File: src/rtl/axis_frame_monitor.sv
// axis_frame_monitor
// Sink-side AXI4-Stream video frame checker. It accepts beats under a
// programmable tready mask. It checks the frame, line and beat structure
// against the configured geometry. It keeps sticky error flags and
// saturating frame and error counters, and it reports the XOR checksum
// of each completed frame.
module axis_frame_monitor #(
    parameter int unsigned T_DATA_WIDTH = 64,
    parameter int unsigned T_USER_WIDTH = 4,
    parameter int unsigned CNT_WIDTH    = 16,
    parameter int unsigned BP_WIDTH     = 8
) (
    input  logic                    aclk,
    input  logic                    aclk_reset,
    input  logic                    s_axis_tvalid,
    output logic                    s_axis_tready,
    input  logic [T_DATA_WIDTH-1:0] s_axis_tdata,
    input  logic                    s_axis_tlast,
    input  logic [T_USER_WIDTH-1:0] s_axis_tuser,
    input  logic                    cfg_enable,
    input  logic [CNT_WIDTH-1:0]    cfg_line_beats,
    input  logic [CNT_WIDTH-1:0]    cfg_lines,
    input  logic [BP_WIDTH-1:0]     cfg_bp_pattern,
    input  logic                    cfg_clear,
    output logic [CNT_WIDTH-1:0]    frame_count,
    output logic [CNT_WIDTH-1:0]    error_count,
    output logic [4:0]              err_flags,
    output logic [T_DATA_WIDTH-1:0] frame_checksum,
    output logic                    irq_frame_done,
    output logic                    busy
);

    localparam int unsigned BP_IDX_W = (BP_WIDTH > 1) ? $clog2(BP_WIDTH) : 1;

    localparam logic [0:0] ST_IDLE   = 1'b0;
    localparam logic [0:0] ST_ACTIVE = 1'b1;

    // Saturating increment for the per-line and per-frame position counters.
    function automatic logic [CNT_WIDTH-1:0] sat_inc(input logic [CNT_WIDTH-1:0] a);
        return (a == '1) ? a : a + CNT_WIDTH'(1);
    endfunction

    // Saturating add of a small amount. Up to two frames can close on one
    // edge: a mid-frame SOF that is also a single-beat EOF.
    function automatic logic [CNT_WIDTH-1:0] sat_add(input logic [CNT_WIDTH-1:0] a,
                                                    input logic [1:0]           n);
        logic [CNT_WIDTH:0] s;
        s = {1'b0, a} + {{(CNT_WIDTH-1){1'b0}}, n};
        return s[CNT_WIDTH] ? '1 : s[CNT_WIDTH-1:0];
    endfunction

    // Registered state
    logic [BP_IDX_W-1:0]     bp_idx_q, bp_idx_d;
    logic                    tready_q;
    logic [0:0]              state_q, state_d;
    logic [CNT_WIDTH-1:0]    beat_cnt_q, beat_cnt_d;
    logic [CNT_WIDTH-1:0]    line_cnt_q, line_cnt_d;
    logic                    frame_err_q, frame_err_d;
    logic [T_DATA_WIDTH-1:0] csum_q, csum_d;
    logic [T_DATA_WIDTH-1:0] frame_csum_q, frame_csum_d;
    logic [CNT_WIDTH-1:0]    frame_cnt_q, frame_cnt_d;
    logic [CNT_WIDTH-1:0]    err_cnt_q, err_cnt_d;
    logic [4:0]              err_flags_q, err_flags_d;
    logic                    irq_q, irq_d;

    // Per-beat working values
    logic                    accept;
    logic                    sof;
    logic                    eof;
    logic [CNT_WIDTH-1:0]    beats_w;
    logic [CNT_WIDTH-1:0]    lines_w;
    logic [CNT_WIDTH-1:0]    lines_incl;
    logic                    ferr_w;
    logic [T_DATA_WIDTH-1:0] run_csum;
    logic [1:0]              n_end;
    logic [1:0]              n_bad;

    // Only tuser[1:0] carry meaning; the rest of the bus is intentionally ignored.
    logic                    tuser_unused;
    assign tuser_unused = ^s_axis_tuser;

    assign accept = s_axis_tvalid & tready_q;
    assign sof    = s_axis_tuser[0];
    assign eof    = s_axis_tuser[1];

    // Backpressure phase: walks the pattern while enabled, parked at phase 0 otherwise
    always_comb begin
        bp_idx_d = bp_idx_q;
        if (!cfg_enable) begin
            bp_idx_d = '0;
        end else if (bp_idx_q == BP_IDX_W'(BP_WIDTH - 1)) begin
            bp_idx_d = '0;
        end else begin
            bp_idx_d = bp_idx_q + BP_IDX_W'(1);
        end
    end

    // Backpressure phase register and registered tready
    always_ff @(posedge aclk) begin
        if (aclk_reset) begin
            bp_idx_q <= '0;
            tready_q <= 1'b0;
        end else begin
            bp_idx_q <= bp_idx_d;
            tready_q <= cfg_enable & cfg_bp_pattern[bp_idx_q];
        end
    end

    // Frame tracking: structure checks, checksum, counters and flags for one accepted beat
    always_comb begin
        state_d      = state_q;
        beat_cnt_d   = beat_cnt_q;
        line_cnt_d   = line_cnt_q;
        frame_err_d  = frame_err_q;
        csum_d       = csum_q;
        frame_csum_d = frame_csum_q;
        frame_cnt_d  = frame_cnt_q;
        err_cnt_d    = err_cnt_q;
        err_flags_d  = err_flags_q;
        irq_d        = 1'b0;
        beats_w      = '0;
        lines_w      = '0;
        lines_incl   = '0;
        ferr_w       = 1'b0;
        run_csum     = '0;
        n_end        = '0;
        n_bad        = '0;

        if (accept) begin
            if ((state_q == ST_IDLE) && !sof) begin
                // Stray beat outside any frame: flag it and drop it.
                err_flags_d[0] = 1'b1;
            end else begin
                if ((state_q == ST_ACTIVE) && !sof) begin
                    beats_w  = sat_inc(beat_cnt_q);
                    lines_w  = line_cnt_q;
                    ferr_w   = frame_err_q;
                    run_csum = csum_q ^ s_axis_tdata;
                end else begin
                    if (state_q == ST_ACTIVE) begin
                        // SOF inside a frame: close the old frame as errored.
                        err_flags_d[4] = 1'b1;
                        frame_csum_d   = csum_q;
                        n_end          = 2'd1;
                        n_bad          = 2'd1;
                    end
                    // This beat is the first beat of a new frame.
                    beats_w  = CNT_WIDTH'(1);
                    lines_w  = '0;
                    ferr_w   = 1'b0;
                    run_csum = s_axis_tdata;
                end

                lines_incl = sat_inc(lines_w);

                if (s_axis_tlast) begin
                    if (beats_w != cfg_line_beats) begin
                        err_flags_d[1] = 1'b1;
                        ferr_w         = 1'b1;
                    end
                    beat_cnt_d = '0;
                    line_cnt_d = lines_incl;
                end else begin
                    beat_cnt_d = beats_w;
                    line_cnt_d = lines_w;
                end

                if (eof) begin
                    if (lines_incl != cfg_lines) begin
                        err_flags_d[2] = 1'b1;
                        ferr_w         = 1'b1;
                    end
                    if (!s_axis_tlast) begin
                        err_flags_d[3] = 1'b1;
                        ferr_w         = 1'b1;
                    end
                    frame_csum_d = run_csum;
                    n_end        = n_end + 2'd1;
                    n_bad        = n_bad + {1'b0, ferr_w};
                    state_d      = ST_IDLE;
                    beat_cnt_d   = '0;
                    line_cnt_d   = '0;
                    frame_err_d  = 1'b0;
                    csum_d       = run_csum;
                end else begin
                    state_d     = ST_ACTIVE;
                    frame_err_d = ferr_w;
                    csum_d      = run_csum;
                end
            end
        end

        if (n_end != 2'd0) begin
            irq_d = 1'b1;
        end
        frame_cnt_d = sat_add(frame_cnt_q, n_end);
        err_cnt_d   = sat_add(err_cnt_q, n_bad);

        // A clear on the same edge as an increment leaves the counters at zero.
        if (cfg_clear) begin
            err_flags_d = '0;
            frame_cnt_d = '0;
            err_cnt_d   = '0;
        end
    end

    // Frame tracking state registers
    always_ff @(posedge aclk) begin
        if (aclk_reset) begin
            state_q      <= ST_IDLE;
            beat_cnt_q   <= '0;
            line_cnt_q   <= '0;
            frame_err_q  <= 1'b0;
            csum_q       <= '0;
            frame_csum_q <= '0;
            frame_cnt_q  <= '0;
            err_cnt_q    <= '0;
            err_flags_q  <= '0;
            irq_q        <= 1'b0;
        end else begin
            state_q      <= state_d;
            beat_cnt_q   <= beat_cnt_d;
            line_cnt_q   <= line_cnt_d;
            frame_err_q  <= frame_err_d;
            csum_q       <= csum_d;
            frame_csum_q <= frame_csum_d;
            frame_cnt_q  <= frame_cnt_d;
            err_cnt_q    <= err_cnt_d;
            err_flags_q  <= err_flags_d;
            irq_q        <= irq_d;
        end
    end

    assign s_axis_tready  = tready_q;
    assign frame_count    = frame_cnt_q;
    assign error_count    = err_cnt_q;
    assign err_flags      = err_flags_q;
    assign frame_checksum = frame_csum_q;
    assign irq_frame_done = irq_q;
    assign busy           = (state_q == ST_ACTIVE);

endmodule

File: config.mk
export PLATFORM = asap7
export DESIGN_NAME = axis_frame_monitor
export DESIGN_NICKNAME = d
export VERILOG_FILES = /design/src/rtl/axis_frame_monitor.sv
export SDC_FILE = /design/constraint.sdc
export NUM_CORES = 1
export LEC_CHECK = 0
export BUFFER_PORTS_ARGS = -buffer_cell BUFx2_ASAP7_75t_R
export CAP_MARGIN = 20
export CORE_MARGIN = 3
export CORE_UTILIZATION = 40
export CORNER = WC
export CTS_CLUSTER_SIZE = 8
export DETAILED_ROUTE_END_ITERATION = 10
export REMOVE_ABC_BUFFERS = 1
export SYNTH_ARGS = -nofsm -noshare
export SYNTH_HDL_FRONTEND = slang
export SYNTH_SLANG_ARGS = --single-unit
export TNS_END_PERCENT = 30
File: constraint.sdc
# times in ps, capacitances in fF
create_clock -name aclk -period 2270 [get_ports aclk]
set_input_delay 113.5 -clock aclk [delete_from_list [all_inputs] [get_ports aclk]]
set_output_delay 113.5 -clock aclk [all_outputs]
set_load 5 [all_outputs]
==> flow_summary.json, run 1 <==
{
  "whs_ps": 29.7,
  "cp_cell_sequence": "OR2x2 -> BUFx2 -> NOR2x1 -> OA21x2 -> OR4x1 -> OA211x2 -> OR5x1 -> OR4x1 -> OA21x2 -> XNOR2x1 -> OR2x2 -> FAx1 -> INVx1 -> OR5x1 -> OR4x1 -> XNOR2x2 -> OA21x2",
  "clk_path_buf_depth": 3,
  "grt_max_degree": 88,
  "seq_power_share_pct": 40.6,
  "relSlewSlack_pct": 12.1,
  "m2Wirelength_um": 1750,
  "core_sq_um": 474,
  "power_uw": 217,
  "rrSetupSlack_ps": 1076,
  "path_class": "reg -> reg",
  "syn_to_final_growth_pct": 6.91,
  "finalWirelength_um": 4610,
  "hpwl_um": 3210,
  "h-tree-depth": 1,
  "cap_violations": 0,
  "drive_above_1_share_pct": 41.3,
  "startpoint": "busy",
  "synth.distinct_cells": 39,
  "yosys_warnings": 1,
  "rr_endpoint": "error_count[14]",
  "post_cts_resized": 0,
  "grt_pass1_wl_um": 6920,
  "start_kind": "flop",
  "whs_path_depth": 3,
  "final.setup.tns_ps": 0,
  "clock_latency_ps": 140,
  "swShare_pct": 22.4,
  "fmax_mhz": 838,
  "hp-class": "in -> reg",
  "cts_buffers": 29,
  "worstHoldStart": "cfg_clear",
  "drc": 0,
  "r2r_cells": 17,
  "finalSetupViolCount": 0,
  "cts-root-buf": "BUFx8",
  "start_util_pct": 40.8,
  "gp_congestion": 0.569,
  "avgSynthCellArea_sq_um": 0.117,
  "first_global_vias": 12300,
  "via_per_inst": 7.50,
  "grt_use_total_pct": 6.75,
  "syn_area_sq_um": 193,
  "crit_path_top_delay_cell": "DFFHQNx3",
  "cts_sinks": 204,
  "yosysSeqAreaShare_pct": 30.8,
  "rows": 80,
  "status": "completed",
  "ir_drop_uv": 750,
  "vias": 13700,
  "slowest_delay_ps": 159,
  "p_int_uw": 165,
  "ant_nets": 0,
  "cp.arrival_ps": 1310,
  "rsz0062_at_grt": "false",
  "p_sw_uw": 48.6,
  "wl_m4_um": 469,
  "clk_pin_slew_ps": 17,
  "die-area_sq_um": 782,
  "drtIter0Drc": 255,
  "period_needed_ps": 1194,
  "finalNetCount": 1778,
  "cp-end-kind": "flop",
  "finalCritPeriodShare_pct": 52.6,
  "die_h_um": 28.0,
  "fillers": 2426,
  "final-hold-violation-count": 0,
  "power.leakage_uw": 2.74,
  "pin_count": 218,
  "hold_path_end": "error_count[15]",
  "wire_per_inst_um": 2.52,
  "wl_m3_um": 2070,
  "gr-total-overflow": 0,
  "cp.required_ps": 2387,
  "power_density_nw_per_um2": 1050,
  "chipWidth_um": 28.0,
  "io_buffers": 215,
  "dr.pass1.iters": 4,
  "synth-seq-cells": 204,
  "syn_inst": 1649,
  "tightest_slew_ps": 281,
  "crit-reg2reg-launch": "busy",
  "maxSlewViolCount": 0,
  "diodes": 0,
  "power_frac_clock_pct": 49.1,
  "path_max_fanout": 32,
  "pwr-share-comb_pct": 10.3,
  "fin_worst_skew_ps": 14.6,
  "cts_tree": "built"
}
kinds of logic (layout without fill, tap and decap cells):
logic type,Yosys count,in the layout,share of synthesized area (%)
and+or+nand+nor,514,514,24.3
buffers and inverters,456,479,14.3
AOI/OAI and AO/OA,375,375,22.3
adders and majority gates,2,2,0.212
DFF,204,204,30.8
xor gates and xnor gates,98,98,8.17
state kept, by name, indices dropped and copies added, names as in the netlist, 3 cells and up:
signal and flops:
frame_checksum 64, beat_cnt_q 16, error_count 16, frame_count 16
csum_q 64, err_flags 5, bp_idx_q 3, line_cnt_q 16
cells in the mapped netlist, drive strengths merged:
| cell type | n | area share, % |
|---|---|---|
| BUF | 246 | 9.5 |
| INV | 210 | 4.8 |
| DFFHQN | 204 | 31 |
| NAND2 | 192 | 8.7 |
| OA211 | 146 | 8.8 |
| OR3 | 110 | 5.0 |
| OA21 | 92 | 4.9 |
| XOR2 | 72 | 6.0 |
| AND2 | 58 | 2.6 |
| NOR2 | 42 | 1.9 |
| AO21 | 35 | 1.6 |
| AOI21 | 35 | 2.1 |
| OR4 | 35 | 1.9 |
| XNOR2 | 26 | 2.2 |
| AND3 | 21 | 0.95 |
| OAI21 | 20 | 1.2 |
| OR5 | 17 | 1.0 |
| OAI22 | 16 | 1.2 |
| OR2 | 16 | 0.73 |
| AND4 | 11 | 0.58 |
| AO22 | 8 | 0.55 |
| AND5 | 6 | 0.36 |
| NOR3 | 6 | 0.50 |
| AOI211 | 5 | 0.45 |
| OA22 | 5 | 0.38 |
| AO32 | 4 | 0.24 |
| AO221 | 3 | 0.23 |
| OA31 | 3 | 0.34 |
| FA | 2 | 0.21 |
| AO31 | 1 | 0.12 |
| AOI22 | 1 | 0.076 |
| OA33 | 1 | 0.076 |
critical path, delay by kind of cell (launching register included):
kind | cells | cell delay, ps
DFF | 1 | 159
adders and majority gates | 1 | 45
and+or+nand+nor | 8 | 559
AOI/OAI and AO/OA | 4 | 178
xor gates and xnor gates | 2 | 92
buffers and inverters | 2 | 127
routing by layer:
layer	GRT usage [%]	share of wire, %	up-vias
M3	12.7	45	747
M6	0	0	0
M2	14.7	38	7397
M5	3.07	7.1	2
M1	-	-	5390
M7	0	0	-
M4	2.58	10	212
area by class of cell:
class / instances / area (sq um) / share of cell area (%)
tap: 160 / 4.67 / 2.26
clock inverter: 2 / 0.219 / 0.106
clock buffer: 39 / 9.59 / 4.65
multi-input combinational: 989 / 106 / 51.4
inverter: 210 / 9.23 / 4.47
sequential: 204 / 59.5 / 28.8
timing repair buffer: 228 / 17.1 / 8.29
power groups by stage:
stage                     combinational [uW]  sequential (uW)  clock, uW
after floorplan                         15.3             90.1          0
after global placement                  22.4             90.1          0
after detailed placement                22.5             90.1          0
after CTS                               22.6             87.9        108
after global routing                    23.5             87.9        112
final                                   22.3             87.9        107
cell usage in the layout, fill, tap and decap left out, types with 2 or more instances in the layout:
master    Yosys  layout
AOI211x1      5       5
OAI22x1      16      16
AO21x1       35      35
OR2x2        16      16
NAND2x1     191     191
DFFHQNx1    204     203
BUFx3         4       2
BUFx8         0       3
AOI21x1      35      35
AND5x1        6       6
OA22x2        5       5
XOR2x2       72      72
OAI21x1      20      20
OA211x2     146     146
OR4x1        34      34
OA31x2        3       3
NOR3x1        6       6
AND2x2       58      58
FAx1          2       2
OA21x2       92      92
AND3x1       21      21
OR5x1        17      17
XNOR2x2      22      22
AO22x1        7       7
BUFx2       237     227
XNOR2x1       4       4
BUFx5         0       7
BUFx16f       0      26
AO221x1       3       3
INVx1       210     209
OR3x1       110     110
AND4x1       11      11
AO32x1        4       4
NOR2x1       42      42
BUFx6f        4       2
stage by stage:
stage / area, sq um / util [%] / setup WS (ps) / std cells
CTS: 206 / 43.6 / 1072 / 1832
detailed placement: 196 / 41.5 / 1063 / 1790
floorplan: 175 / - / -134 / 1403
finish: 206 / 43.6 / 1076 / 1832
global route: 206 / 43.6 / 1037 / 1832
global placement: 196 / 41.5 / 1068 / 1790
worst max-delay path by stage:
stage,to,slack (ps),depth (start not counted)
2_1_floorplan,frame_count[12],-134,17
3_3_place_gp,error_count[14],1068,18
3_5_place_dp,error_count[14],1063,18
4_1_cts,error_count[14],1072,17
5_1_grt,error_count[14],1037,17
6_report,error_count[14],1076,17
what timing repair did:
item | CTS | global route
hold buffers | 1 | 0
setup buffers | 0 | 0
hold endpoints to repair | 2 | 0
(Power assumes the default switching activity.)
==> run 2, diff against run 1 <==
- clock period: 2270 -> 1225 ps (I/O delays scaled with it)
==> run 2 against run 1 <==
Cell area is 0.51% higher. Via count fell by 0.52%. Critical endpoint unchanged. Global-route usage rose by 0.061 points. Non-clock buffer count rose by 15.
==> flow_summary.json, run 2 (same netlist as run 1, synthesis figures left out) <==
{
  "status": "completed",
  "core_sq_um": 474,
  "drive_above_1_share_pct": 41.8,
  "diodes": 0,
  "finalWirelength_um": 4660,
  "wire_per_inst_um": 2.53,
  "rrSetupSlack_ps": 118,
  "crit_path_top_delay_cell": "DFFHQNx1",
  "swShare_pct": 22.7,
  "first_global_vias": 12400,
  "start_kind": "flop",
  "drc": 0,
  "clk_pin_slew_ps": 17,
  "final_cell_mix": "BUFx2, INVx1, DFFHQNx1",
  "r2r_cells": 16,
  "p_sw_uw": 90.7,
  "drtIter0Drc": 332,
  "final_common_cell": "BUFx2",
  "grt_pass1_wl_um": 6980,
  "syn_to_final_growth_pct": 7.45,
  "pin_count": 218,
  "vias": 13700,
  "gp_congestion": 0.555,
  "ant_nets": 0,
  "final.setup.tns_ps": 0,
  "crit_top_cell": "OR5x1",
  "rr_endpoint": "error_count[14]",
  "io_buffers": 215,
  "post_cts_resized": 0,
  "finalSetupViolCount": 0,
  "period_needed_ps": 1107,
  "tightest_slew_ps": 253,
  "hold_path_end": "frame_checksum[57]",
  "seq_power_share_pct": 40.6,
  "cap_violations": 0,
  "h-tree-depth": 1,
  "gr-total-overflow": 0,
  "wl_m4_um": 443,
  "m2Wirelength_um": 1840,
  "fmax_mhz": 903,
  "start_util_pct": 40.8,
  "cts-root-buf": "BUFx8",
  "critPathTopFamily": "simple AND/OR/NAND/NOR gates",
  "worstHoldStart": "s_axis_tuser[1]",
  "rows": 80,
  "power_uw": 400,
  "clk_path_buf_depth": 3,
  "path_max_fanout": 16,
  "power.leakage_uw": 2.75,
  "slowest_delay_ps": 117,
  "ir_drop_uv": 1470,
  "pwr-share-comb_pct": 10.1,
  "power_frac_clock_pct": 49.4,
  "chipWidth_um": 28.0,
  "fin_util_pct": 43.8,
  "power_density_nw_per_um2": 1930,
  "final-hold-violation-count": 0,
  "grt_max_degree": 78,
  "die_h_um": 28.0,
  "cp-end-kind": "flop",
  "cts_buffers": 29,
  "hpwl_um": 3250,
  "wl_m3_um": 2110,
  "die-area_sq_um": 782,
  "whs_path_depth": 3,
  "finalNetCount": 1793,
  "cp_cell_sequence": "OR5x1 -> OR4x2 -> OR2x2 -> OA211x2 -> XNOR2x1 -> OR5x1 -> OR4x1 -> OA21x2 -> XNOR2x1 -> OR2x2 -> FAx1 -> INVx1 -> OR5x1 -> OR4x1 -> XNOR2x2 -> OA21x2",
  "postLayoutCellArea_sq_um": 207,
  "crit_buf_inv": 1,
  "cp.required_ps": 1340,
  "rsz0062_at_grt": "false",
  "p_int_uw": 307,
  "fin_worst_skew_ps": 16.0,
  "dr.pass1.iters": 4,
  "maxSlewViolCount": 0,
  "crit-reg2reg-launch": "line_cnt_q[2]",
  "via_per_inst": 7.40,
  "cts_sinks": 204,
  "clock_latency_ps": 141,
  "hp-class": "in -> reg",
  "place_area_sq_um": 197,
  "finalCritPeriodShare_pct": 90.4,
  "cp.arrival_ps": 1222,
  "cts_tree": "built",
  "grt_use_total_pct": 6.81,
  "relSlewSlack_pct": 20.9,
  "path_class": "reg -> reg"
}
[run 2: final cells by class]
class | instances | area (sq um)
well taps | 160 | 4.67
repair buffers | 243 | 18.2
multi-input cells | 989 | 106
inverters | 210 | 9.23
flip-flops and latches | 204 | 59.5
fillers | 2361 | 266
clock inverters | 2 | 0.219
clock buffers | 39 | 9.59
[run 2: per-stage QoR]
step	setup slack [ps]	hold slack (ps)	cells
floorplan	-1179	52.6	1403
global placement	117	86.4	1799
detailed placement	114	87.0	1799
CTS	115	6.61	1847
global route	86.9	3.77	1847
finish	118	9.84	1847
[run 2: tightest hold or removal path: stages]
cell	delay, ps
BUFx5	40
AOI21x1	20
OA211x2	46
[run 2: what timing repair did]
| item | in CTS | in global routing |
|---|---|---|
| hold endpoints to repair | 10 | 0 |
| setup buffers | 0 | 0 |
| hold buffers | 7 | 0 |
[run 2: power by group through the flow]
stage / Sequential [uW] / Clock, uW / Combinational [uW]
finish: 162 / 197 / 40.4
detailed placement: 166 / 0 / 40.4
floorplan: 166 / 0 / 26.9
global route: 162 / 207 / 42.5
CTS: 162 / 201 / 40.8
global placement: 166 / 0 / 40.2
[run 2: per-layer routing]
metal / vias to the layer above / track usage (%) / share of wire [%]
M7: - / 0 / 0
M3: 671 / 12.9 / 45
M2: 7399 / 15.1 / 39
M1: 5418 / - / -
M4: 180 / 2.67 / 9.5
M5: 6 / 2.65 / 5.9
M6: 2 / 0 / 0
[run 2: worst max-delay path by stage]
stage / start / endpoint / cells after the start
floorplan: busy / frame_count[12] / 17
global placement: s_axis_tuser[0] / error_count[14] / 17
detailed placement: s_axis_tuser[0] / error_count[14] / 17
CTS: line_cnt_q[6] / error_count[14] / 16
global route: busy / error_count[14] / 17
finish: line_cnt_q[2] / error_count[14] / 16
==> run 3, diff against run 2 <==
- CTS_BUF_LIST: default -> BUFx4_ASAP7_75t_R
- clock period: 1225 -> 1410 ps (I/O delays scaled with it)
==> run 3 against run 2 <==
Non-clock buffer count is 7 lower. Clock power is 40% lower. Cell area is 1.6% lower. Clock-buffer cell count is 23 higher. Clock skew is 6.3 ps lower. Sequential share of layout area is 0.47 points higher. Register-to-register slack better by 120 ps. Critical path depth stayed put. Worst setup slack better by 120 ps. Cell count is 1.5% higher. Flip-flop and latch count stayed put. Core utilization is 0.70 points lower. Critical endpoint unchanged.
==> flow_summary.json, run 3 (same netlist as run 1, synthesis figures left out) <==
{
  "status": "completed",
  "rows": 80,
  "syn_to_final_growth_pct": 5.73,
  "finalSetupViolCount": 0,
  "h-tree-depth": 2,
  "fin_worst_skew_ps": 9.71,
  "start_kind": "flop",
  "whs_path_depth": 4,
  "cts_buffers": 42,
  "worst_slack_ps": 242,
  "via_per_inst": 7.34,
  "fmax_mhz": 856,
  "clk_pin_slew_ps": 27,
  "path_max_fanout": 16,
  "grt_use_total_pct": 6.87,
  "rrSetupSlack_ps": 242,
  "drive_above_1_share_pct": 42.7,
  "final.setup.tns_ps": 0,
  "clk_path_buf_depth": 3,
  "path_class": "reg -> reg",
  "tightest_slew_ps": 280,
  "cts_tree": "built",
  "gr-total-overflow": 0,
  "period_needed_ps": 1168,
  "clock_latency_ps": 145,
  "drc": 0,
  "die-area_sq_um": 782,
  "io_buffers": 215,
  "finalCritPeriodShare_pct": 82.9,
  "chipWidth_um": 28.0,
  "first_global_vias": 12500,
  "cts-root-buf": "BUFx4",
  "whs_ps": 16.8,
  "dr.pass1.iters": 4,
  "fillers": 2420,
  "cp-end-kind": "flop",
  "ant_nets": 0,
  "finalWirelength_um": 4630,
  "cp.required_ps": 1530,
  "grt_pass1_wl_um": 7000,
  "final_cell_mix": "BUFx2, INVx1, DFFHQNx1",
  "relSlewSlack_pct": 12.5,
  "start_util_pct": 40.8,
  "gp_congestion": 0.555,
  "diodes": 0,
  "die_h_um": 28.0,
  "cap_violations": 0,
  "pre_cts_ws_ps": 246,
  "hp-class": "in -> reg",
  "final-hold-violation-count": 0,
  "cp.arrival_ps": 1289,
  "ir_drop_uv": 928,
  "maxSlewViolCount": 0,
  "power.leakage_uw": 2.65,
  "vias": 13800,
  "hpwl_um": 3220,
  "drtIter0Drc": 271,
  "grt_max_degree": 97,
  "core_sq_um": 474,
  "power_density_nw_per_um2": 1440,
  "final_common_cell": "BUFx2",
  "cts_sinks": 204,
  "r2r_cells": 16,
  "finalNetCount": 1799,
  "wire_per_inst_um": 2.47,
  "rsz0062_at_grt": "false",
  "pin_count": 218
}
[run 3: per-layer routing]
layer | track usage, % | routed length [um] | up-vias
M3 | 12.6 | 2030 | 686
M2 | 15.3 | 1850 | 7409
M1 | - | - | 5452
M7 | 0 | 0 | -
M5 | 2.87 | 294 | 0
M6 | 0 | 0 | 0
M4 | 2.93 | 455 | 206
[run 3: worst paths after layout]
| path | to | start |
|---|---|---|
| max | error_count[14] | line_cnt_q[1] |
| min | busy | s_axis_tvalid |
| max reg2reg | error_count[14] | line_cnt_q[1] |
| min reg2reg | frame_count[15] | frame_count[15] |
[run 3: worst max-delay path, stage by stage, from the launching register on]
cell and delay [ps]:
DFFHQNx1 128, OR5x1 130, OR4x2 126, OR2x2 71, OA211x2 73, XNOR2x1 34
OR5x1 76, OR4x1 70, OA21x2 51, XNOR2x1 48, OR2x2 47, FAx1 45
INVx1 23, OR5x1 82, OR4x1 64, XNOR2x2 45, OA21x2 29
[run 3: area by class of cell]
class	count	area, sq um	share of cell area [%]
Tap cell	160	4.67	2.29
Clock buffer	62	6.33	3.10
Sequential cell	204	59.5	29.2
Clock inverter	13	0.787	0.386
Timing Repair Buffer	236	17.5	8.60
Inverter	210	9.23	4.52
Multi-Input combinational cell	989	106	51.9
[run 3: power breakdown]
part	internal, uW	switching [uW]	total (uW)
registers	138	1.44	140
logic	16.1	17.0	35.1
clock network	62.8	55.2	118
total	217	73.6	293
[run 3: timing repair]
item | in CTS | in global routing
hold buffers | 7 | 0
gates resized for setup | 0 | 0
setup buffers | 0 | 0
setup endpoints to repair | 0 | 0
hold endpoints to repair | 10 | 0
[run 3: stage by stage]
stage	total power (uW)	instances	instance area [sq um]	util, %
final	293	1874	204	43.1
after global routing	303	1874	204	43.1
after CTS	295	1874	204	43.1
after detailed placement	180	1792	196	41.5
after global placement	180	1792	196	41.5
after floorplan	168	1403	175	-
